File: src/rtl/sp_acp_read_arbiter.sv
// Two-requester round-robin arbiter sharing one ACP read port.
// AR grants are serialized through a HOLD register; an owner FIFO steers returning R bursts.
module sp_acp_read_arbiter #(
  parameter int unsigned DATA_WIDTH      = 128,
  parameter int unsigned MAX_OUTSTANDING = 4
) (
  input  logic                              clk,
  input  logic                              rst,
  // requester 0 (SP RX path)
  input  logic                              req0_arvalid,
  output logic                              req0_arready,
  input  logic [31:0]                       req0_araddr,
  input  logic [7:0]                        req0_arlen,
  output logic                              req0_rvalid,
  input  logic                              req0_rready,
  output logic [DATA_WIDTH-1:0]             req0_rdata,
  output logic [1:0]                        req0_rresp,
  output logic                              req0_rlast,
  // requester 1 (SP TX path)
  input  logic                              req1_arvalid,
  output logic                              req1_arready,
  input  logic [31:0]                       req1_araddr,
  input  logic [7:0]                        req1_arlen,
  output logic                              req1_rvalid,
  input  logic                              req1_rready,
  output logic [DATA_WIDTH-1:0]             req1_rdata,
  output logic [1:0]                        req1_rresp,
  output logic                              req1_rlast,
  // ACP master read channels
  output logic                              m_arvalid,
  input  logic                              m_arready,
  output logic [31:0]                       m_araddr,
  output logic [7:0]                        m_arlen,
  input  logic                              m_rvalid,
  output logic                              m_rready,
  input  logic [DATA_WIDTH-1:0]             m_rdata,
  input  logic [1:0]                        m_rresp,
  input  logic                              m_rlast,
  // status
  output logic [$clog2(MAX_OUTSTANDING):0]  outstanding,
  output logic                              unexpected_r
);

  localparam int unsigned PtrW = $clog2(MAX_OUTSTANDING);
  localparam int unsigned CntW = PtrW + 1;
  localparam logic [CntW-1:0] CntMax = CntW'(MAX_OUTSTANDING);
  localparam logic [CntW-1:0] CntOne = CntW'(1);
  localparam logic [PtrW-1:0] PtrOne = PtrW'(1);

  typedef enum logic {StIdle, StHold} state_e;

  state_e                     r_state;
  state_e                     w_state_next;
  logic [31:0]                r_araddr;
  logic [7:0]                 r_arlen;
  logic                       r_owner;
  logic                       r_last_grant;
  logic [MAX_OUTSTANDING-1:0] r_fifo;
  logic [PtrW-1:0]            r_wptr;
  logic [PtrW-1:0]            r_rptr;
  logic [CntW-1:0]            r_count;
  logic                       r_unexpected;

  logic w_grant;
  logic w_pick;
  logic w_push;
  logic w_pop;
  logic w_empty;
  logic w_head;

  // On a contest the requester not granted most recently wins.
  always_comb begin
    w_state_next = r_state;
    w_grant      = 1'b0;
    req0_arready = 1'b0;
    req1_arready = 1'b0;
    w_pick       = (req0_arvalid && req1_arvalid) ? ~r_last_grant : req1_arvalid;
    case (r_state)
      StIdle: begin
        if (!rst && (req0_arvalid || req1_arvalid) && (r_count < CntMax)) begin
          w_grant      = 1'b1;
          req0_arready = ~w_pick;
          req1_arready = w_pick;
          w_state_next = StHold;
        end
      end
      StHold: begin
        if (m_arready) begin
          w_state_next = StIdle;
        end
      end
      default: w_state_next = StIdle;
    endcase
  end

  assign m_arvalid = (r_state == StHold) && !rst;
  assign m_araddr  = r_araddr;
  assign m_arlen   = r_arlen;
  assign w_push    = m_arvalid && m_arready;

  assign w_empty = (r_count == '0);
  assign w_head  = r_fifo[r_rptr];

  // Only rvalid/rready are steered; payload fans out to both requesters.
  assign req0_rvalid = !rst && !w_empty && !w_head && m_rvalid;
  assign req1_rvalid = !rst && !w_empty && w_head && m_rvalid;
  assign m_rready    = !rst && !w_empty && (w_head ? req1_rready : req0_rready);
  assign w_pop       = m_rvalid && m_rready && m_rlast;

  assign req0_rdata = m_rdata;
  assign req0_rresp = m_rresp;
  assign req0_rlast = m_rlast;
  assign req1_rdata = m_rdata;
  assign req1_rresp = m_rresp;
  assign req1_rlast = m_rlast;

  assign outstanding  = r_count;
  assign unexpected_r = r_unexpected;

  always_ff @(posedge clk) begin
    if (rst) begin
      r_state      <= StIdle;
      r_araddr     <= '0;
      r_arlen      <= '0;
      r_owner      <= 1'b0;
      r_last_grant <= 1'b1;
      r_fifo       <= '0;
      r_wptr       <= '0;
      r_rptr       <= '0;
      r_count      <= '0;
      r_unexpected <= 1'b0;
    end else begin
      r_state <= w_state_next;
      if (w_grant) begin
        r_araddr <= w_pick ? req1_araddr : req0_araddr;
        r_arlen  <= w_pick ? req1_arlen : req0_arlen;
        r_owner  <= w_pick;
      end
      if (w_push) begin
        r_fifo[r_wptr] <= r_owner;
        r_wptr         <= r_wptr + PtrOne;
        r_last_grant   <= r_owner;
      end
      if (w_pop) begin
        r_rptr <= r_rptr + PtrOne;
      end
      if (w_push && !w_pop) begin
        r_count <= r_count + CntOne;
      end else if (!w_push && w_pop) begin
        r_count <= r_count - CntOne;
      end
      if (w_empty && m_rvalid) begin
        r_unexpected <= 1'b1;
      end
    end
  end

endmodule

File: config.mk
export PLATFORM = ihp-sg13g2
export DESIGN_NAME = sp_acp_read_arbiter
export DESIGN_NICKNAME = d
export VERILOG_FILES = /design/src/rtl/sp_acp_read_arbiter.sv
export SDC_FILE = /design/constraint.sdc
export NUM_CORES = 1
export LEC_CHECK = 0
export BUFFER_PORTS_ARGS = -buffer_cell sg13g2_buf_2
export CAP_MARGIN = 30
export CELL_PAD_IN_SITES_DETAIL_PLACEMENT = 0
export CELL_PAD_IN_SITES_GLOBAL_PLACEMENT = 2
export CORE_MARGIN = 20
export CORE_UTILIZATION = 17
export DETAILED_ROUTE_END_ITERATION = 7
export PLACE_DENSITY = 0.82
export SLEW_MARGIN = 15
export SYNTH_ARGS = -nofsm -noshare
export SYNTH_HDL_FRONTEND = slang
export SYNTH_SLANG_ARGS = --single-unit
File: constraint.sdc
create_clock -name clk -period 1.39 [get_ports clk]
set_input_delay 0.0695 -clock clk [delete_from_list [all_inputs] [get_ports clk]]
set_output_delay 0.0695 -clock clk [all_outputs]
set_load 0.05 [all_outputs]
File: ihp-sg13g2_excerpts/config.mk
# From ihp-sg13g2/config.mk (excerpt)
# A value set with ?= is a default, which the design's own settings replace.
export DONT_USE_CELLS += \
sg13g2_lgcp_1 \
sg13g2_sighold \
sg13g2_slgcp_1 \
sg13g2_dfrbp_2
export CORE_MARGIN ?= 17.5
export PLACE_DENSITY ?= 0.65
export MIN_ROUTING_LAYER    ?= Metal2
export MAX_ROUTING_LAYER    ?= Metal5
File: ihp-sg13g2_excerpts/tech.lef
# From ihp-sg13g2/lef/sg13g2_tech.lef (excerpt)
LAYER Metal2
  TYPE ROUTING ;
  DIRECTION VERTICAL ;
  PITCH 0.48 ;
  WIDTH 0.20 ;
END Metal2
LAYER Metal3
  TYPE ROUTING ;
  DIRECTION HORIZONTAL ;
  PITCH 0.42 ;
  WIDTH 0.20 ;
END Metal3
LAYER Metal4
  TYPE ROUTING ;
  DIRECTION VERTICAL ;
  PITCH 0.48 ;
  WIDTH 0.20 ;
END Metal4
LAYER Metal5
  TYPE ROUTING ;
  DIRECTION HORIZONTAL ;
  PITCH 0.42 ;
  WIDTH 0.20 ;
END Metal5
# From ihp-sg13g2/lef/sg13g2_stdcell.lef (excerpt)
SITE CoreSite
  CLASS CORE ;
  SIZE 0.48 BY 3.78 ;
END CoreSite
File: ihp-sg13g2_excerpts/setRC.tcl
# From ihp-sg13g2/setRC.tcl (excerpt)
# kohm/um and pF/um, for estimates until the routed wires are extracted.
set_layer_rc -layer Metal2 -resistance 2.53519E-03 -capacitance 1.69121E-04
set_layer_rc -layer Metal3 -resistance 1.54329E-03 -capacitance 1.82832E-04
set_layer_rc -layer Metal4 -resistance 6.31424E-04 -capacitance 1.66454E-04
set_layer_rc -layer Metal5 -resistance 6.84051E-04 -capacitance 8.57431E-05
set_wire_rc -signal -resistance 2.07259E-03 -capacitance 1.73072E-04
set_wire_rc -clock -resistance 2.48603E-03 -capacitance 1.44812E-04
File: ihp-sg13g2_excerpts/cells.lib
/* An excerpt, not the whole library; the values are those that the flow read. It holds, for a
   selection of cell families, the type with the most instances after synthesis. It also covers part
   of the worst setup path after layout. Some of that path's arcs have their delay table, with only
   the index points near the path's slews and loads. Of an arc's conditions, only those that set its
   delay on the path are kept. Everything else is left out. */
/* ihp-sg13g2/lib/sg13g2_stdcell_typ_1p20V_25C.lib */
library (sg13g2_stdcell_typ_1p20V_25C) {
  delay_model : table_lookup;
  capacitive_load_unit (1,pf);
  leakage_power_unit : "1pW";
  time_unit : "1ns";
  voltage_unit : "1V";
  nom_temperature : 25;
  nom_voltage : 1.2;
  operating_conditions (sg13g2_stdcell_typ_1p20V_25C) {
    process : 1;
    temperature : 25;
    voltage : 1.2;
  }
  lu_table_template (TIMING_DELAY_7x7ds1) {
    variable_1 : input_net_transition;
    variable_2 : total_output_net_capacitance;
  }
  cell (sg13g2_buf_1) {
    area : 7.2576;
    cell_leakage_power : 110.317;
    pin (X) {
      direction : "output";
      function : "A";
      max_capacitance : 0.3;
    }
    pin (A) {
      direction : "input";
      capacitance : 0.00226339;
    }
  }
  cell (sg13g2_dfrbpq_1) {
    area : 48.9888;
    cell_leakage_power : 510.516;
    pin (Q) {
      direction : "output";
      function : "IQ";
      max_capacitance : 0.3;
      timing () {
        related_pin : "CLK";
        timing_sense : non_unate;
        timing_type : rising_edge;
        cell_rise (TIMING_DELAY_7x7ds1) {
          index_1 ("0.0186, 0.0966");
          index_2 ("0.001, 0.0234");
          values ( \
            "0.156312, 0.221556", \
            "0.193883, 0.259702" \
          );
        }
      }
    }
    pin (CLK) {
      direction : "input";
      capacitance : 0.00276968;
    }
    pin (D) {
      direction : "input";
      capacitance : 0.00141962;
    }
    pin (RESET_B) {
      direction : "input";
      capacitance : 0.00508666;
    }
    ff (IQ,IQN) {
      clear : "RESET_B'";
      clocked_on : "CLK";
      next_state : "D";
    }
  }
  cell (sg13g2_mux2_1) {
    area : 18.144;
    cell_leakage_power : 246.339;
    pin (X) {
      direction : "output";
      function : "(!S*A0)+(S*A1)";
      max_capacitance : 0.3;
      timing () {
        related_pin : "S";
        timing_sense : negative_unate;
        timing_type : combinational;
        when : "(A0 * !A1)";
        cell_rise (TIMING_DELAY_7x7ds1) {
          index_1 ("0.0186, 0.0966, 0.174");
          index_2 ("0.001, 0.0234, 0.039");
          values ( \
            "0.115562, 0.184804, 0.228487", \
            "0.148863, 0.218209, 0.261906", \
            "0.169573, 0.238893, 0.282511" \
          );
        }
        cell_fall (TIMING_DELAY_7x7ds1) {
          index_1 ("0.0186, 0.0966, 0.174");
          index_2 ("0.001, 0.0234");
          values ( \
            "0.138607, 0.204684", \
            "0.171992, 0.237997", \
            "0.193266, 0.259153" \
          );
        }
      }
    }
    pin (A0) {
      direction : "input";
      capacitance : 0.00278055;
    }
    pin (A1) {
      direction : "input";
      capacitance : 0.00288461;
    }
    pin (S) {
      direction : "input";
      capacitance : 0.00505031;
    }
  }
  cell (sg13g2_mux2_2) {
    area : 19.9584;
    pin (X) {
      direction : "output";
      function : "(!S*A0)+(S*A1)";
      max_capacitance : 0.6;
      timing () {
        related_pin : "S";
        timing_sense : negative_unate;
        timing_type : combinational;
        when : "(A0 * !A1)";
        cell_rise (TIMING_DELAY_7x7ds1) {
          index_1 ("0.0186, 0.0966, 0.174");
          index_2 ("0.001, 0.0468");
          values ( \
            "0.127595, 0.205286", \
            "0.161034, 0.238787", \
            "0.181965, 0.259622" \
          );
        }
      }
    }
    pin (A0) {
      direction : "input";
      capacitance : 0.00277208;
    }
    pin (A1) {
      direction : "input";
      capacitance : 0.00287527;
    }
    pin (S) {
      direction : "input";
      capacitance : 0.00504218;
    }
  }
  cell (sg13g2_mux4_1) {
    area : 38.1024;
    pin (X) {
      direction : "output";
      function : "(A0*(!S0*!S1))+(A1*(S0*!S1))+(A2*(!S0*S1))+(A3*(S0*S1))";
      max_capacitance : 0.3;
      timing () {
        related_pin : "S0";
        timing_sense : negative_unate;
        timing_type : combinational;
        when : "(A2 * !A3 * S1)";
        cell_fall (TIMING_DELAY_7x7ds1) {
          index_1 ("0.0186, 0.0966");
          index_2 ("0.001, 0.0234, 0.039");
          values ( \
            "0.194835, 0.275779, 0.316005", \
            "0.234428, 0.315231, 0.355565" \
          );
        }
      }
    }
    pin (A0) {
      direction : "input";
      capacitance : 0.0027824;
    }
    pin (A1) {
      direction : "input";
      capacitance : 0.00275974;
    }
    pin (A2) {
      direction : "input";
      capacitance : 0.00278105;
    }
    pin (A3) {
      direction : "input";
      capacitance : 0.00284281;
    }
    pin (S0) {
      direction : "input";
      capacitance : 0.00824878;
    }
    pin (S1) {
      direction : "input";
      capacitance : 0.00501805;
    }
  }
  cell (sg13g2_nand2_2) {
    area : 10.8864;
    pin (Y) {
      direction : "output";
      function : "!(A*B)";
      max_capacitance : 0.6;
      timing () {
        related_pin : "A";
        timing_sense : negative_unate;
        timing_type : combinational;
        cell_fall (TIMING_DELAY_7x7ds1) {
          index_1 ("0.0186, 0.0966");
          index_2 ("0.001, 0.0468, 0.078");
          values ( \
            "0.027759, 0.128487, 0.194985", \
            "0.0486642, 0.169885, 0.237191" \
          );
        }
      }
    }
    pin (A) {
      direction : "input";
      capacitance : 0.00559162;
    }
    pin (B) {
      direction : "input";
      capacitance : 0.00571313;
    }
  }
  cell (sg13g2_nor2_1) {
    area : 7.2576;
    cell_leakage_power : 82.9235;
    pin (Y) {
      direction : "output";
      function : "!(A+B)";
      max_capacitance : 0.3;
    }
    pin (A) {
      direction : "input";
      capacitance : 0.00304068;
    }
    pin (B) {
      direction : "input";
      capacitance : 0.00291906;
    }
  }
}
# Word level (Yosys, flattened, before mapping)
# Index checks and enable logic that the tools add are counted.
[word_totals] elab_cells=65 ff_bits=55
[classes] muxes=19 magnitude_cmp=4 add_sub_neg=4 reduce_logical=25 bitwise=3
[ops] operator="$mux W32" n=1
[ops] operator="$logic_and A1 B1 Y1" n=17
[ops] operator="$mux W1" n=11
[ops] operator="$mux W8" n=1
[ops] operator="$lt A2 B3 Y1 const B" n=2
[ops] operator="$mux W3" n=2
[ops] operator="$logic_not A1 Y1" n=5
[ops] operator="$add A2 B1 Y2 const B" n=2
[ops] operator="$bwmux W4" n=1
[ops] operator="$add A3 B1 Y3 const B" n=1
[ops] operator="$logic_not A3 Y1" n=1
[ops] operator="$lt A3 B3 Y1 const B" n=1
[ops] operator="$not A1 Y1" n=3
[ops] operator="$sub A3 B1 Y3 const B" n=1
[ops] operator="$bmux W1 S2" n=1
[ops] operator="$demux W1 S2" n=1
[ops] operator="$ge A2 B1 Y1 const B" n=1
[ops] operator="$pmux W1 S2" n=1
[ops] operator="$reduce_bool A2 Y1" n=1
[ops] operator="$logic_or A1 B1 Y1" n=1

# Logic depth before layout (Yosys ltp)
[logic_depth] word_depth=9 ltp_mapped=7

# Worst setup path before layout
# No wires, ideal clock.
[synth_timing] path_type="flip-flop to output port" from="register r_count[2], in the netlist outstanding[2]" to="output port req0_arready" slack_ns=0.204 path_stages_with_launch=6 arrival_ns=1.117 n_path_buf=2 cell_sequence="dfrbpq_1 nor3_1 nand2b_1 buf_1 buf_1 nor2_1"
[synth_via] elab_chain_len=4
[synth_lines] item="start: declaration" line_no="61" text="logic [CntW-1:0] r_count;"
[synth_lines] item="start signal: assignment" line_no="148" text="r_count <= r_count + CntOne;"
[synth_lines] item="start signal: assignment" line_no="150" text="r_count <= r_count - CntOne;"
[synth_lines] item="$lt A3 B3 Y1" line_no="80" text="if (!rst && (req0_arvalid || req1_arvalid) && (r_count < CntMax)) begin"
[synth_lines] item="$logic_and A1 B1 Y1" line_no="80"
[synth_lines] item="$mux W1" line_no="80"
[synth_lines] item="$mux W1" line_no="78" text="case (r_state)"
[synth_lines] item="end: declaration" line_no="11" text="output logic req0_arready,"
# Every way passes these cells.

# Worst setup path after layout
[layout_timing] from="register r_rptr[0]" to="register r_count[2], in the netlist outstanding[2]"
[layout_via] elab_chain_len=9
[layout_lines] item="start: declaration" line_no="60" text="logic [PtrW-1:0] r_rptr;"
[layout_lines] item="start signal: assignment" line_no="145" text="r_rptr <= r_rptr + PtrOne;"
[layout_lines] item="$bmux W1 S2 *" line_no="102" text="assign w_head = r_fifo[r_rptr];"
[layout_lines] item="$mux W1 (implied by the code) *" line_no="102"
[layout_lines] item="$mux W1 *" line_no="107" text="assign m_rready = !rst && !w_empty && (w_head ? req1_rready : req0_rready);"
[layout_lines] item="$logic_and A1 B1 Y1 *" line_no="107"
[layout_lines] item="$logic_and A1 B1 Y1 * (2 in a row)" line_no="108" text="assign w_pop = m_rvalid && m_rready && m_rlast;"
[layout_lines] item="$logic_not A1 Y1" line_no="147" text="if (w_push && !w_pop) begin"
[layout_lines] item="$logic_and A1 B1 Y1" line_no="147"
[layout_lines] item="$mux W3 / $reduce_bool A2 Y1 (equally long branches)"
# Every way passes the cells marked *; elsewhere a longest branch is shown, timed or not. The select of a mux whose other input is x is not followed.
# A chain may end at the register's enable or synchronous reset.

# Use of the excerpt's cells after synthesis
[synth_cells_by_type] lib_cell="buf_1" n=273 total_area_um2=1981.3
[synth_cells_by_type] lib_cell="nor2_1" n=94 total_area_um2=682.2
[synth_cells_by_type] lib_cell="dfrbpq_1" n=55 total_area_um2=2694.4
[synth_cells_by_type] lib_cell="mux2_1" n=46 total_area_um2=834.6
[synth_cells_by_type] lib_cell="mux4_1" n=1 total_area_um2=38.1
[synth_cells_by_type] lib_cell="mux2_2" n=1 total_area_um2=20.0
[synth_cells_by_type] lib_cell="nand2_2" n=1 total_area_um2=10.9
[synth_cells_by_type] lib_cell="types not in the excerpt (19)" n=100 total_area_um2=939.8
[synth_cells_by_type] lib_cell="total" n=571 total_area_um2=7201.3

# Worst setup path after layout, arc by arc
# With extracted wires. A load is pins plus wire; the timer also models wire resistance, so a delay can differ from the table's value at that load.
[layout_launch] path_type="flip-flop to flip-flop" launch_clock_arrival_ns=0.1829
[layout_arcs] lib_cell="dfrbpq_1" pins="CLK to Q" edge_in_out="rise to rise" input_wire_delay_ns=0.0000 in_slew_ns=0.0330 output_load_pF=0.0205 arc_delay_ns=0.2200
[layout_arcs] lib_cell="mux4_1" pins="S0 to X" edge_in_out="rise to fall" input_wire_delay_ns=0.0001 in_slew_ns=0.0903 output_load_pF=0.0154 arc_delay_ns=0.2830
[layout_arcs] lib_cell="mux2_2" pins="S to X" edge_in_out="fall to rise" input_wire_delay_ns=0.0002 in_slew_ns=0.0770 output_load_pF=0.0176 arc_delay_ns=0.1808
[layout_arcs] lib_cell="nand2_2" pins="A to Y" edge_in_out="rise to fall" input_wire_delay_ns=0.0002 in_slew_ns=0.0547 output_load_pF=0.0235 arc_delay_ns=0.0914
[layout_arcs] lib_cell="mux2_1" pins="S to X" edge_in_out="fall to rise" input_wire_delay_ns=0.0003 in_slew_ns=0.0967 output_load_pF=0.0065 arc_delay_ns=0.1658
[layout_arcs] lib_cell="mux2_1" pins="S to X" edge_in_out="rise to fall" input_wire_delay_ns=0.0001 in_slew_ns=0.0459 output_load_pF=0.0030 arc_delay_ns=0.1562
[layout_capture] arrival_ns=1.2810 t_required_ns=1.4580 slack_ns=0.1770

==> qor.yml <==
cts:
  cts_buffers: 9
  htreeDepth: 3
  cts.path.max_buffers: 2
  cts_sinks: 55
  clock_latency_ns: 0.18
  cts_root_buffer: "buf_8"
  cts_tree: "done"
  clkTransAtPathRegs_ns: 0.03
setup_path:
  cpMaxStageDelayCell: "mux4_1"
  cp.arrival_ns: 1.28
  criticalPathCategory: "reg2reg"
  path_common_cell: "mux2_1"
  setup.worst_path.start_class: "flip-flop"
  reg2reg_slack_ns: 0.18
  cp_max_fo: 4
  crit_path_max_incr_delay_ns: 0.28
  timing.critical_path.required_ns: 1.46
  cp_cell_sequence: "mux4_1 -> mux2_2 -> nand2_2 -> mux2_1 -> mux2_1"
  setup.worst_path.end_class: "flip-flop"
power_and_ir_drop:
  p_switching_mw: 0.9451
  power_density_nw_per_um2: 552.5
  switching_share_pct: 23.47
  finalPower_mw: 4.027
  seq_power_share_pct: 58.2
  intPower_mw: 3.079
  combPwrFrac_pct: 19.2
  peakVddDrop_uv: 7027
  clkPwrFrac_pct: 22.6
  p_leak_nw: 2136
logic_synthesis:
  syn_inst: 571
  yosysTopAreaCell: "dfrbpq_1"
  synth_top_area_share_pct: 37.42
  ys_top_cells_by_area: "dfrbpq_1 (37%), buf_1 (28%), mux2_1 (12%)"
  synth_cell_type_count: 26
  synthFlopType: "dfrbpq_1"
  ys_seq_area_share_pct: 37.42
  syn_area_um2: 7201
  synth_warnings: 1
  yosys_register_bits: 55
  synth.avg_cell_area_um2: 12.61
outcome:
  status: "complete, no violations"
finish:
  num-fill-cells: 3033
  num_antenna_cells: 0
  nets: 747
  fin_cells: 527
  final_common_cell: "buf_2"
  most-common-layout-cells: "buf_2 (150), nor2_1 (94), dfrbpq_1 (55), tiehi (55), mux2_1 (46)"
  drive_gt1_share_pct: 31.12
  syn_to_final_growth_pct: 1.209
floorplanning:
  coreArea_um2: 41160
  start_util_pct: 17.50
  io_pins: 531
  tap_cells: 0
  dieHeight_um: 245.8
  rows: 53
  dieArea_um2: 60430
  die_w_um: 245.8
job:
  drv_cap: 0
timing:
  min_period_over_period_pct: 87.27
  fin_ws_ns: 0.1770
  timing.final.hold_violations: 0
  fin_crit_ns: 1.213
  fin_setup_tns_ns: 0
  fin_skew_ns: 0.003312
  tightest_slew_ns: 0.2833
  rsz0062_at_grt: "no"
  max_freq_mhz: 824.4
  drv_slew: 0
  setup_viol_count_final: 0
  max_slew_margin_pct: 88.70
  fanout_violations: 0
routing:
  via_count: 2793
  routedWlPerCell_um: 32.40
  drc: 0
  ant_nets: 0
  wirelength_um: 17070
  via_per_inst: 5.300
  dr.pass1.iters: 4
  dr.first_iter.drc_count: 115
place:
  hpwl_um: 14190
  routabilityCongestion: 0.5620
  preCtsSetupSlack_ns: 0.1276
  portBuffers: 140
  dpl.cell_count: 517
global_route:
  grt_remaining_overflow: 0
  grt_pass1_wl_um: 24160
  antenna_found_initial: 0
  grt_pass1_vias: 3155
  track_usage_pct: 3.713
  grt_max_degree: 9
hold_path:
  hold_class: "in2reg"
what timing repair did:
action	CTS	global route
setup buffers	0	0
pin swaps	0	0
hold buffers	0	0
endpoints found under the setup margin	1	1
resized for setup	1	1
cloned	0	0
sequential cells by signal, summed over array words and instances (netlist names):
name and flops:
m_arlen 8, r_rptr 2, m_araddr 32, r_wptr 2
unexpected_r 1, r_state 1, outstanding 3, r_last_grant 1
r_fifo 4, r_owner 1
cells by family after synthesis:
family                 Yosys count  share of synthesized area [%]
AO/OA/AOI/OAI                    9                          1.158
buffers and inverters          294                          29.81
multiplexers                    48                          12.40
flip-flops                      55                          37.42
AND/OR/NAND/NOR                158                          17.91
other                            1                         0.1008
XOR/XNOR                         6                          1.209
area by class of cell:
cell class | instances | area (um2) | area share (%)
Sequential cell | 55 | 2694 | 36.97
Clock buffer | 9 | 212.3 | 2.913
Multi-Input combinational cell | 221 | 2359 | 32.36
Clock inverter | 1 | 5.443 | 0.07468
Tie cell | 55 | 399.2 | 5.477
Inverter | 11 | 59.88 | 0.8215
Timing Repair Buffer | 175 | 1559 | 21.38
stage by stage:
step	hold WS (ns)	util, %	cell area (um2)
floorplan	0.1512	-	7593
global placement	0.1393	17.16	7063
detailed placement	0.1393	17.16	7063
CTS	0.01392	17.70	7283
global route	0.01903	17.71	7288
finish	0.03467	17.71	7288
path summary, 6_finish.rpt:
kind                     start        endpoint  cells past startpoint
setup / recovery     r_rptr[0]  outstanding[2]                      5
hold / removal       m_arready         r_state                      2
setup reg to reg     r_rptr[0]  outstanding[2]                      5
hold reg to reg   unexpected_r    unexpected_r                      2
Yosys cell counts, types with 3 or more instances:
master and n:
buf_2 9, nor3_1 45, nor2_1 94, mux2_1 46
xnor2_1 4, and2_1 5, nor2b_1 3, buf_1 273
inv_1 11, o21ai_1 4, a21oi_1 4, dfrbpq_1 55
worst max-delay path, delay by kind of cell, from the launching register on:
| kind | cells | cell delay [ns] |
|---|---|---|
| AND/OR/NAND/NOR | 1 | 0.09 |
| multiplexers | 4 | 0.79 |
| flip-flops | 1 | 0.22 |
power groups by stage:
stage	Sequential (mW)	Combinational (mW)	Clock (mW)
2_1_floorplan	2.55	1.10	0
3_3_place_gp	2.37	0.785	0
3_5_place_dp	2.37	0.789	0
4_1_cts	2.34	0.792	0.976
5_1_grt	2.35	0.848	1.04
6_report	2.34	0.773	0.911
per-layer routing:
layer   up-vias  wire, um  GRT usage (%)
Metal1     1453         -              -
Metal2     1278      8627          8.047
Metal3       62      8171          6.651
Metal4        0       274         0.2949
Metal5        -         0              0
(Power assumes the default switching activity.)
